<file path="src/rtl/life_pkg.sv">
// life_pkg: shared types and constants for the Game-of-Life engine.
//   life_state_t : generation FSM states (IDLE / EVAL / DONE)
//   NB_W         : neighbour-count width (0..8 fits in 4 bits)
//   GEN_W        : generation counter width
//   next_state() : Conway rule, birth on 3, survival on 2 or 3
package life_pkg;

  typedef enum logic [1:0] {
    S_IDLE = 2'd0,
    S_EVAL = 2'd1,
    S_DONE = 2'd2
  } life_state_t;

  localparam int NB_W  = 4;
  localparam int GEN_W = 16;

  function automatic logic next_state(input logic alive, input logic [NB_W-1:0] n);
    return (n == NB_W'(3)) || (alive && (n == NB_W'(2)));
  endfunction

endpackage

</file>
<file path="src/rtl/life_neighbour_count.sv">
// life_neighbour_count: combinational live-neighbour count for one cell.
// Ports:
//   i_prev  snapshot board, bit k = (row k/W, col k%W)
//   i_idx   index of the cell being evaluated
//   o_n     number of live neighbours, 0..8
// WRAP=0 treats off-board neighbours as dead; WRAP=1 wraps row/col
// modulo H/W by truncating to the row/col field widths.
module life_neighbour_count
  import life_pkg::*;
#(
  parameter int BIT_W = 3,
  parameter int BIT_H = 3,
  parameter int WRAP  = 0
) (
  input  logic [(2**(BIT_W+BIT_H))-1:0] i_prev,
  input  logic [BIT_W+BIT_H-1:0]        i_idx,
  output logic [NB_W-1:0]               o_n
);

  localparam int W  = 2**BIT_W;
  localparam int H  = 2**BIT_H;
  localparam int AW = BIT_W + BIT_H;

  logic [BIT_H-1:0] w_row;
  logic [BIT_W-1:0] w_col;

  assign w_row = i_idx[AW-1:BIT_W];
  assign w_col = i_idx[BIT_W-1:0];

  always_comb begin
    int nr;
    int nc;
    logic [BIT_H-1:0] rr;
    logic [BIT_W-1:0] cc;
    logic inside_b;
    o_n = '0;
    for (int dr = -1; dr <= 1; dr++) begin
      for (int dc = -1; dc <= 1; dc++) begin
        nr = int'(w_row) + dr;
        nc = int'(w_col) + dc;
        // Truncation maps -1 to the last row/col and H/W to 0 (torus).
        rr = nr[BIT_H-1:0];
        cc = nc[BIT_W-1:0];
        inside_b = (nr >= 0) && (nr < H) && (nc >= 0) && (nc < W);
        if (((dr != 0) || (dc != 0)) && ((WRAP != 0) || inside_b))
          o_n = o_n + NB_W'(i_prev[{rr, cc}]);
      end
    end
  end

endmodule

</file>
<file path="src/rtl/life_engine.sv">
// life_engine: W x H Game-of-Life generation engine, one cell per clk.
// Ports:
//   clk, reset (sync, active-low)
//   frame_tick, run, step, load : generation triggers / seed reload
//   rd_addr, rd_data            : pixel-side read, always a complete generation
//   busy, gen_count, overrun    : status
//   population                  : live-cell count of the last generation
//                                 (only when LIFE_STATS_EN is defined)
// Optional feature macro: LIFE_STATS_EN.
//
// state  | meaning
// IDLE   | board stable; a trigger snapshots curr into prev
// EVAL   | one cell of curr rewritten per cycle from prev
// DONE   | generation complete, gen_count advances
module life_engine
  import life_pkg::*;
#(
  parameter int BIT_W = 3,
  parameter int BIT_H = 3,
  parameter int WRAP  = 0,
  parameter logic [(2**(BIT_W+BIT_H))-1:0] SEED = '0
) (
  input  logic                   clk,
  input  logic                   reset,
  input  logic                   frame_tick,
  input  logic                   run,
  input  logic                   step,
  input  logic                   load,
  input  logic [BIT_W+BIT_H-1:0] rd_addr,
  output logic                   rd_data,
  output logic                   busy,
  output logic [GEN_W-1:0]       gen_count,
  output logic                   overrun
`ifdef LIFE_STATS_EN
  ,
  output logic [BIT_W+BIT_H:0]   population
`endif
);

  localparam int AW   = BIT_W + BIT_H;
  localparam int SIZE = 2**AW;

  life_state_t      r_state;
  life_state_t      w_state_nxt;
  logic [SIZE-1:0]  r_curr;
  logic [SIZE-1:0]  r_prev;
  logic [AW-1:0]    r_idx;
  logic [GEN_W-1:0] r_gen;
  logic             r_ovr;
  logic             w_trig;
  logic             w_last;
  logic             w_snap;
  logic             w_new;
  logic [NB_W-1:0]  w_n;

  assign w_trig = (frame_tick & run) | step;
  assign w_last = (r_idx == AW'(SIZE-1));
  assign w_new  = next_state(r_prev[r_idx], w_n);

  life_neighbour_count #(
    .BIT_W(BIT_W),
    .BIT_H(BIT_H),
    .WRAP (WRAP)
  ) u_nb (
    .i_prev(r_prev),
    .i_idx (r_idx),
    .o_n   (w_n)
  );

  always_ff @(posedge clk) begin
    if (!reset) r_state <= S_IDLE;
    else        r_state <= w_state_nxt;
  end

  always_comb begin
    w_state_nxt = r_state;
    if (load) begin
      w_state_nxt = S_IDLE;
    end else begin
      case (r_state)
        S_IDLE:  if (w_trig) w_state_nxt = S_EVAL;
        S_EVAL:  if (w_last) w_state_nxt = S_DONE;
        S_DONE:  w_state_nxt = S_IDLE;
        default: w_state_nxt = S_IDLE;
      endcase
    end
  end

  always_comb begin
    w_snap  = (r_state == S_EVAL) || (r_state == S_DONE);
    busy    = (r_state != S_IDLE);
    // The display reads the snapshot while curr is being rewritten.
    rd_data = w_snap ? r_prev[rd_addr] : r_curr[rd_addr];
  end

  always_ff @(posedge clk) begin
    if (!reset) begin
      r_curr <= SEED;
      r_prev <= SEED;
      r_idx  <= '0;
      r_gen  <= '0;
      r_ovr  <= 1'b0;
    end else if (load) begin
      r_curr <= SEED;
      r_prev <= SEED;
      r_idx  <= '0;
    end else begin
      if (w_trig && busy) r_ovr <= 1'b1;
      case (r_state)
        S_IDLE: begin
          if (w_trig) begin
            r_prev <= r_curr;
            r_idx  <= '0;
          end
        end
        S_EVAL: begin
          r_curr[r_idx] <= w_new;
          // Wraps to 0 after the last cell, ready for the next generation.
          r_idx <= r_idx + 1'b1;
        end
        S_DONE:  r_gen <= r_gen + 1'b1;
        default: ;
      endcase
    end
  end

  assign gen_count = r_gen;
  assign overrun   = r_ovr;

`ifdef LIFE_STATS_EN
  localparam int PW = AW + 1;

  logic [PW-1:0] r_acc;
  logic [PW-1:0] r_pop;

  function automatic logic [PW-1:0] f_popcount(input logic [SIZE-1:0] v);
    logic [PW-1:0] c;
    c = '0;
    for (int k = 0; k < SIZE; k++) c = c + PW'(v[k]);
    return c;
  endfunction

  always_ff @(posedge clk) begin
    if (!reset || load) begin
      r_acc <= '0;
      r_pop <= f_popcount(SEED);
    end else begin
      case (r_state)
        S_IDLE:  if (w_trig) r_acc <= '0;
        S_EVAL:  r_acc <= r_acc + PW'(w_new);
        S_DONE:  r_pop <= r_acc;
        default: ;
      endcase
    end
  end

  assign population = r_pop;
`endif

endmodule

</file>
<file path="config.mk">
export PLATFORM = ihp-sg13g2
export DESIGN_NAME = life_engine
export DESIGN_NICKNAME = d
export VERILOG_FILES = /design/src/rtl/life_pkg.sv /design/src/rtl/life_neighbour_count.sv /design/src/rtl/life_engine.sv
export SDC_FILE = /design/constraint.sdc
export NUM_CORES = 1
export LEC_CHECK = 0
export BUFFER_PORTS_ARGS = -buffer_cell sg13g2_buf_2
export CAP_MARGIN = 40
export CORE_MARGIN = 35
export CORE_UTILIZATION = 30
export CTS_CLUSTER_DIAMETER = 120
export DETAILED_ROUTE_END_ITERATION = 8
export GPL_ROUTABILITY_DRIVEN = 1
export PLACE_DENSITY = 0.55
export SYNTH_ARGS = -nofsm -noshare
export SYNTH_HDL_FRONTEND = slang
export SYNTH_SLANG_ARGS = --single-unit
</file>
<file path="constraint.sdc">
create_clock -name clk -period 2.7 [get_ports clk]
set_input_delay 0.135 -clock clk [delete_from_list [all_inputs] [get_ports clk]]
set_output_delay 0.135 -clock clk [all_outputs]
set_load 0.02 [all_outputs]
</file>
==> results of run 1 <==
critical path: cells and delay by family (launching register included):
kind | cells | cell delay (ns)
AOI/OAI and AO/OA | 6 | 0.72
and+or+nand+nor | 3 | 0.46
buffers and inverters | 7 | 0.70
muxes | 1 | 0.18
DFF | 1 | 0.22
xor gates and xnor gates | 3 | 0.37
state kept, by name (all words and copies together), names as in the netlist:
name       cells
gen_count     16
overrun        1
r_curr        64
r_idx          6
r_prev        64
r_state        2
metrics by stage:
| stage | setup TNS, ns | hold WS [ns] | total power (uW) | util |
|---|---|---|---|---|
| global placement | -8.36 | 0.298 | 3360 | 0.346 |
| finish | -1.72 | 0.135 | 5940 | 0.380 |
| floorplan | 0 | 0.282 | 3290 | - |
| CTS | -1.89 | 0.103 | 5960 | 0.376 |
| detailed placement | -10.19 | 0.303 | 3360 | 0.346 |
| global route | -14.79 | 0.135 | 6090 | 0.380 |
cell usage in the layout (no fill, tap or decap), types with 3 or more instances in the layout:
cell type  synthesis  final
nand4_1            3      3
nor2_1            54     53
xnor2_1           21     21
nand2_1          230    227
buf_8             17     70
a21oi_2            2      5
nor4_1             7      5
nand3_1           22     22
inv_2              3      3
nor3_2             2      6
buf_4              8      8
buf_1             68    212
and2_1            52     50
or4_1              6      6
o21ai_1           42     42
dfrbpq_1         153    150
nor2b_1            6      6
dfrbpq_2           0      3
mux4_1            70     70
tiehi              1    153
or2_1              4      4
nand2b_1          22     22
nor3_1            57     53
inv_1             19     26
mux2_1            74     74
nand2_2            1      4
a21oi_1          139    136
nand3b_1           8      8
a22oi_1           20     20
and4_1             5      5
and3_1             7      7
nor2_2             4      5
buf_2             15     59
xor2_1             5      5
a21o_1            45     45
buf_16             1     21
a221oi_1           8      8
final timing paths:
path	start	to	slack, ns	depth (start not counted)
setup / recovery	r_idx[1]	r_curr[11]	-0.06	20
hold / removal	step	overrun	0.13	5
setup reg to reg	r_idx[1]	r_curr[11]	-0.06	20
hold reg to reg	r_curr[48]	r_prev[48]	0.31	2
cell families after synthesis:
logic type	Yosys count	synth area share
compound gates	256	0.129
xor+xnor	26	0.0189
buf+inv	131	0.0661
flops	153	0.376
mux	145	0.202
other cells	1	0.000364
simple gates	494	0.207
routing by layer:
metal   share of wire  GRT usage  wire length, um
Metal3           0.48      0.106            24200
Metal2           0.49      0.141            24800
Metal4          0.039    0.00148             1980
Metal5        0.00041          0               21
where the power goes:
| group | internal [uW] | total (uW) | switching [uW] |
|---|---|---|---|
| clock | 1770 | 2600 | 837 |
| combinational | 119 | 268 | 149 |
| sequential | 3070 | 3070 | 0.803 |
| total | 4960 | 5940 | 986 |
repair_timing:
item                                    4_1_cts  5_1_grt
resized for setup                            39       20
endpoints found under the setup margin       64       64
hold buffers                                  2        0
setup buffers                                20       10
hold endpoints to repair                      3        0
pin swaps                                    19       20
layout make-up:
| class | count | area (um^2) | area share |
|---|---|---|---|
| Multi-Input combinational cell | 921 | 11200 | 0.452 |
| Sequential cell | 153 | 7500 | 0.302 |
| Timing Repair Buffer | 323 | 3320 | 0.134 |
| Clock buffer | 49 | 1500 | 0.0606 |
| Tie cell | 153 | 1110 | 0.0448 |
| Inverter | 22 | 125 | 0.00505 |
| Clock inverter | 7 | 38.1 | 0.00154 |
==> metrics.txt, run 1 <==
placed cells=1540; worst hold path class=in -> reg; failing checks=fanout limit, setup timing; mapped cell area=19900 um^2; slowest CP cell=dfrbpq_2; status=finished, violations left; Detailed Place HPWL=40400 um; max-fanout violation count=1; Place WS=-0.216 ns; routed via count=10300; max_cap viols=0; Hold Vio Cnt, Final=0; Slew Limit Fails=0; Final Cycle Share=1.02; top cells by count, synth=nand2_1, dfrbpq_1, a21oi_1, mux2_1, mux4_1; wire per inst=31.3 um; Finished Layout Cells=1628; initial antenna violation count=0; DRC viols=0; Iteration-0 DRC Markers=645; Post-Route Skew=0.00630 ns; Global Route Usage Sum=0.0613; share of cells above drive strength 1=0.117; startpoint types=register; cells after synthesis=1206; htree depth=5; fmax=363 MHz; most common flop cell mapped by yosys=dfrbpq_1; Ports=31; Placed Area=22600 um^2; Area growth syn-to-layout=24.4%; Final min period=2.76 ns; post-route setup slack=-0.0574 ns; root buffer cell=buf_8; sequential share of the synthesized area=0.376; Post-DRT Antenna Nets=0; final setup violation count=36; Worst slew margin=0.775; Warnings, synthesis=1; RSZ-0062 raised after global routing=yes; CTS tree=built; Core Area=65300 um^2; drt pass-1 iters=8; Filler cells=4112; Final Net Count=1635; number of CTS-inserted buffers=49; CP arrival=3.02 ns; Synth area leaders=dfrbpq_1, mux4_1, nand2_1; die area=107000 um^2; GR Overflow Total=0; Avg Vias per Cell=6.32; CTS max path bufs=3; Die Span Y=328 um; Well Taps=0; Distinct cells, synth=39; routed wire length=51000 um; clk sink count=153; leak pwr=2.67 uW; Final Instance Area=24800 um^2; #FFs+latches synth=153; post-synth top area cell=dfrbpq_1; Starting Density=0.305; WP data required=2.96 ns; Clk pin slew, worst setup/hold paths=0.03 ns; slew at the pin closest to its max-slew limit=0.565 ns; largest net degree at the start of global routing=17; max incr delay on CP=0.22 ns; CP Capture Type=register; critical path fanouts, max=8; DIE WIDTH=328 um; Synth top area share=0.376; Cell Chain, Critical Path=buf_8 -> buf_1 -> nor2b_2 -> buf_2 -> a22oi_1 -> a221oi_1 -> buf_1 -> o21ai_1 -> and4_1 -> a21o_1 -> xnor2_1 -> xnor2_1 -> xnor2_1 -> mux2_1 -> or4_1 -> a22oi_1 -> buf_8 -> buf_16 -> buf_8 -> a21o_1; worst-case vdd ir drop=0.00627 V; Placer Congestion=0.490; number of diodes=0; number of global-route vias before repair=10400; most frequent cell after synthesis=nand2_1; syn avg cell area=16.5 um^2; CP Class=reg -> reg; row cnt=67; input/output buffers=30; first-pass GRT wire length=76200 um; Power Dens Cells=240 nW/um^2; Worst-Skew Late Latency=0.38 ns
(Power assumes the default switching activity.)
==> run 2, diff against run 1 <==
--- a/config.mk
+++ b/config.mk
@@ -12,7 +12,7 @@
 export CTS_CLUSTER_DIAMETER = 120
 export DETAILED_ROUTE_END_ITERATION = 8
 export GPL_ROUTABILITY_DRIVEN = 1
-export PLACE_DENSITY = 0.55
+export PLACE_DENSITY = 0.53
 export SYNTH_ARGS = -nofsm -noshare
 export SYNTH_HDL_FRONTEND = slang
 export SYNTH_SLANG_ARGS = --single-unit
==> constraint.sdc (replaced) <==
create_clock -name clk -period 3.55 [get_ports clk]
set_input_delay 0.1775 -clock clk [delete_from_list [all_inputs] [get_ports clk]]
set_output_delay 0.1775 -clock clk [all_outputs]
set_load 0.02 [all_outputs]
==> run 2 against run 1 <==
  * The flow finishes with violations (fanout limit)
  * Clock power is 23% lower
  * Sequential power is 24% lower
  * Register-to-register slack better by 0.30 ns
  * Cell area is 8.1% lower
  * Highest routed layer is now Metal4
  * Critical path depth is 1 lower
  * Worst hold slack worse by 0.069 ns
  * Final cell count is 9.2% lower
  * Power is 24% lower
  * Clock skew is 0.0054 ns higher
  * Global-route usage is 0.14 points lower
  * Die area stayed put
  * Critical endpoint is now r_curr[14]
  * Count of clock-buffer cells in the layout stayed put
==> metrics.txt, run 2 (synthesized netlist as in run 1, its figures left out) <==
input/output buffers=30; CP Capture Type=register; clk sink count=153; Avg Vias per Cell=6.48; RSZ-0062 raised after global routing=no; fmax=303 MHz; drt pass-1 iters=5; routed via count=9573; initial antenna violation count=0; worst-case vdd ir drop=0.00429 V; Iteration-0 DRC Markers=589; Die Span Y=328 um; Slew Limit Fails=0; Metal3 usage=0.107; DRC viols=0; number of global-route vias before repair=9799; GR peak layer=Metal2; Hold Vio Cnt, Final=0; max-fanout violation count=1; GR Overflow Total=0; Worst slew margin=0.675; Final Net Count=1485; worst hold path class=in -> reg; DIE WIDTH=328 um; root buffer cell=buf_8; htree depth=5; critical path fanouts, max=8; placed cells=1421; routed wire length=49700 um; CTS max path bufs=3; Final min period=3.31 ns; Reg-to-Reg Start=r_idx[2]; final setup violation count=0; Storage cell area=7500 um^2; Filler cells=4213; Finished Layout Cells=1478; Clk pin slew, worst setup/hold paths=0.03 ns; Power Dens Cells=199 nW/um^2; CP Launch Point=r_idx[2]; most frequent cells in the layout=nand2_1, dfrbpq_1, tiehi; Post-DRT Antenna Nets=0; Placer Congestion=0.504; Area growth syn-to-layout=14.3%; CP arrival=3.57 ns; wire per inst=33.6 um; Starting Density=0.305; largest net degree at the start of global routing=17; first-pass GRT wire length=74000 um; Final Cycle Share=0.931; Ports=31; leak pwr=2.75 uW; GRT Metal4 Usage=0; number of CTS-inserted buffers=49; Hold Crit Start=load; row cnt=67; WP data required=3.81 ns; GR Layer Usage Metal2=0.136; most common cell after layout, fill and taps aside=nand2_1; reg2reg setup slack=0.24 ns; max_cap viols=0; number of diodes=0; Detailed Place HPWL=38600 um; Worst-Skew Late Latency=0.38 ns; status=finished, violations left; die area=107000 um^2; setup TNS=0 ns; Global Route Usage Sum=0.0600; share of cells above drive strength 1=0.0771; startpoint types=register; Post-Route Skew=0.0117 ns; CTS tree=built; CP Class=reg -> reg; Multi-input gate area=11100 um^2; slew at the pin closest to its max-slew limit=0.815 ns; failing checks=fanout limit; Well Taps=0; Core Area=65300 um^2
run 2: cell count changes in the layout (fill, tap and decap cells not counted), sizes merged:
| cell | change |
|---|---|
| dlygate4sd3 | -1 |
| buf | -149 |
run 2: layout make-up:
cell class                 count  share of cell area
multi-input combinational    921               0.488
sequential                   153               0.329
clock buffer                  49              0.0660
timing repair buffer         173              0.0614
tie                          153              0.0487
inverter                      22             0.00549
clock inverter                 7             0.00167
run 2: worst max-delay path, stage by stage, from the launching register on:
cell,delay [ns]
dfrbpq_1,0.29
buf_2,0.19
buf_1,0.18
or4_1,0.13
o21ai_1,0.05
a221oi_1,0.29
nand2b_1,0.11
nand3_1,0.08
a22oi_1,0.14
o21ai_1,0.25
buf_1,0.18
a21oi_1,0.09
a22oi_1,0.10
nand4_1,0.17
or4_1,0.21
a22oi_1,0.13
buf_8,0.14
buf_2,0.12
buf_1,0.18
a21o_1,0.14
run 2: path summary, 6_finish.rpt:
path,end,depth (start not counted)
max,r_curr[14],19
max reg2reg,r_curr[14],19
min reg2reg,r_prev[1],2
min,overrun,4
run 2: through the flow:
step | instance area (um^2) | hold WS, ns | util | worst slack (ns) | total power (uW)
final | 22800 | 0.0654 | 0.349 | 0.244 | 4530
after global routing | 22800 | 0.0746 | 0.349 | 0.0137 | 4640
after floorplan | 21000 | 0.282 | - | 0.937 | 2500
after global placement | 21200 | 0.301 | 0.325 | 0.272 | 2550
after CTS | 22800 | 0.0405 | 0.349 | 0.216 | 4550
after detailed placement | 21200 | 0.301 | 0.325 | 0.248 | 2550
run 2: where the power goes:
group | total [uW] | internal (uW) | switching, uW
Clock | 2000 | 1340 | 654
Sequential | 2340 | 2340 | 0.695
Combinational | 195 | 83.7 | 111
Total | 4530 | 3760 | 766
run 2: what timing repair did:
action,4_1_cts,5_1_grt
hold endpoints to repair,4,0
gates resized for setup,0,4
setup buffers,0,0
setup endpoints to repair,0,8
hold buffers,1,0
run 2: per-layer routing:
layer   up-vias  routed length (um)
Metal5        -                   0
Metal4        0                1520
Metal3      224               24400
Metal2     4495               23800
Metal1     4854                   -
==> run 3, diff against run 2 <==
--- a/config.mk
+++ b/config.mk
@@ -5,6 +5,7 @@
 export SDC_FILE = /design/constraint.sdc
 export NUM_CORES = 1
 export LEC_CHECK = 0
+export ABC_AREA = 1
 export BUFFER_PORTS_ARGS = -buffer_cell sg13g2_buf_2
 export CAP_MARGIN = 40
 export CORE_MARGIN = 35
@@ -12,7 +13,8 @@
 export CTS_CLUSTER_DIAMETER = 120
 export DETAILED_ROUTE_END_ITERATION = 8
 export GPL_ROUTABILITY_DRIVEN = 1
-export PLACE_DENSITY = 0.53
+export PLACE_DENSITY = 0.54
+export REMOVE_ABC_BUFFERS = 1
 export SYNTH_ARGS = -nofsm -noshare
 export SYNTH_HDL_FRONTEND = slang
 export SYNTH_SLANG_ARGS = --single-unit
==> run 3 against run 2 <==
  * The run still ends with fanout limit unresolved
  * Fmax grew 2.4%
  * Critical path depth increased by 10
  * Core utilization up 0.28 points
  * Largest power group unchanged
==> metrics.txt, run 3 <==
DRT Metal2 WL=22400 um; critical path's top delay family=simple AND/OR/NAND/NOR gates; Clk pin slew, worst setup/hold paths=0.03 ns; Metal4 Wirelength=1750 um; most common flop cell mapped by yosys=dfrbpq_1; Well Taps=0; input/output buffers=30; Area growth syn-to-layout=14.6%; final setup violation count=0; Ports=31; CP Class=reg -> reg; Final Net Count=1719; die area=103000 um^2; Avg Vias per Cell=6.06; syn avg cell area=13.2 um^2; DRC viols=0; fmax=310 MHz; leak pwr=2.57 uW; CP Capture Type=register; Distinct cells, synth=33; most common cell after layout, fill and taps aside=o21ai_1; Detailed Place HPWL=38000 um; most frequent cells in the layout=o21ai_1, a21oi_1, nand2_1; number of CTS-inserted buffers=49; placed cells=1654; worst-case vdd ir drop=0.00302 V; Setup Buffers After CTS=0; CP arrival=3.47 ns; slew at the pin closest to its max-slew limit=0.691 ns; post_cts resized=0; Final Instance Area=21700 um^2; Starting Density=0.307; drt pass-1 iters=4; sequential share of the synthesized area=0.396; wire per inst=27.6 um; htree depth=5; most frequent cell after synthesis=o21ai_1; root buffer cell=buf_8; Power Dens Cells=214 nW/um^2; Warnings, synthesis=1; CTS max path bufs=3; Final Cycle Share=0.909; max-fanout violation count=1; DIE WIDTH=321 um; WP data required=3.79 ns; Hold Vio Cnt, Final=0; share of cells above drive strength 1=0.110; xor/xnor share of the synthesized area=0.00537; RSZ-0062 raised after global routing=no; Finished Layout Cells=1712; Slew Limit Fails=0; CTS tree=built; mapped cell area=18900 um^2; failing checks=fanout limit; worst hold path class=in -> reg; #FFs+latches synth=153; critical path fanouts, max=8; GR Overflow Total=0; Iteration-0 DRC Markers=554; Final min period=3.23 ns; initial antenna violation count=0; Core Area=61700 um^2; Post-Route Skew=0.0105 ns; Die Span Y=321 um; Global Route Usage Sum=0.0603; max incr delay on CP=0.27 ns; slowest CP cell=buf_1; mux cell area share after synthesis=0.000958; top cells by count, synth=o21ai_1, a21oi_1, nand2_1, dfrbpq_1, nor2_1; number of diodes=0; cells after synthesis=1436; startpoint types=register; number of global-route vias before repair=10300; largest family of logic cells by synthesized area=compound AO/OA/AOI/OAI gates; largest net degree at the start of global routing=17; status=finished, violations left; Hold Crit Start=step; clk sink count=153; Critical path buffers and inverters=6; Worst-Skew Late Latency=0.38 ns; Post-DRT Antenna Nets=0; Compound-Gate Fraction of Synth Area=0.270; row cnt=65; routed via count=10400; Placed Area=20100 um^2; max_cap viols=0; post-synth top area cell=dfrbpq_1; Reg-to-Reg Start=r_idx[0]; Worst slew margin=0.725; Synth area leaders=dfrbpq_1, o21ai_1, a21oi_1; Placer Congestion=0.493; Synth top area share=0.396; simple logic cell fraction of the synthesized area=0.222; CP Launch Point=r_idx[0]; first-pass GRT wire length=72000 um; Metal3 Wirelength=23200 um; routed wire length=47300 um
## run 3: cell types whose count changed after synthesis, moves of 15 or more
cell,before,now
a21o_1,45,6
a21oi_1,139,176
a21oi_2,2,61
and2_1,52,6
inv_1,19,136
mux2_1,74,1
mux4_1,70,0
nand2_1,230,169
nand2_2,1,18
nand3_1,22,96
nor2_1,54,144
nor3_1,57,39
o21ai_1,42,251
xnor2_1,21,6
## run 3: worst paths after layout
check	end	slack (ns)	depth (start not counted)
worst min-delay path	overrun	0.06	4
worst max register to register	r_curr[23]	0.32	29
worst min register to register	gen_count[15]	0.28	1
worst max-delay path	r_curr[23]	0.32	29
## run 3: power breakdown
group	internal, uW	switching (uW)
sequential	2380	20.2
combinational	87.7	215
clock	1340	608
## run 3: layer usage
layer / GRT usage / up-vias / share of wire
Metal3: 0.108 / 247 / 0.49
Metal5: 0 / - / 0.00032
Metal1: - / 5347 / -
Metal2: 0.135 / 4773 / 0.47
Metal4: 0.00123 / 6 / 0.037
## run 3: what timing repair did
action / 4_1_cts / 5_1_grt
endpoints found under the hold margin: 1 / 1
endpoints found under the setup margin: 0 / 0
hold buffers: 1 / 1
## run 3: cell families (layout without fill, tap and decap cells)
| logic type | count (synthesis) | count (layout) |
|---|---|---|
| xor gates and xnor gates | 7 | 7 |
| and+or+nand+nor | 517 | 517 |
| buffers and inverters | 241 | 365 |
| AOI/OAI and AO/OA | 516 | 516 |
| other | 1 | 153 |
| DFF | 153 | 153 |
| muxes | 1 | 1 |
## run 3: per-stage QoR
stage / hold slack, ns / total power, uW / utilization / setup TNS, ns / worst slack, ns
finish: 0.0592 / 4650 / 0.352 / 0 / 0.322
CTS: 0.0128 / 4680 / 0.352 / 0 / 0.353
floorplan: 0.265 / 2600 / - / -164.66 / -2.50
global placement: 0.273 / 2710 / 0.326 / 0 / 0.405
detailed placement: 0.283 / 2710 / 0.326 / 0 / 0.367
global route: 0.0201 / 4800 / 0.352 / 0 / 0.0178
## run 3: layout make-up
cell class                 instances  area [um^2]
tie                              153         1110
multi-input combinational       1041         9420
timing repair buffer             165         1320
sequential                       153         7500
clock buffer                      49         1500
fill                            4129        40000
inverter                         144          820
clock inverter                     7         38.1
## run 3: worst register-to-register path: cells and delay by family (launching register included)
| family | cells | stage delay [ns] |
|---|---|---|
| buffers and inverters | 6 | 1.00 |
| XOR/XNOR | 1 | 0.13 |
| AND/OR/NAND/NOR | 17 | 1.35 |
| flip-flops | 1 | 0.23 |
| AO/OA/AOI/OAI | 5 | 0.40 |
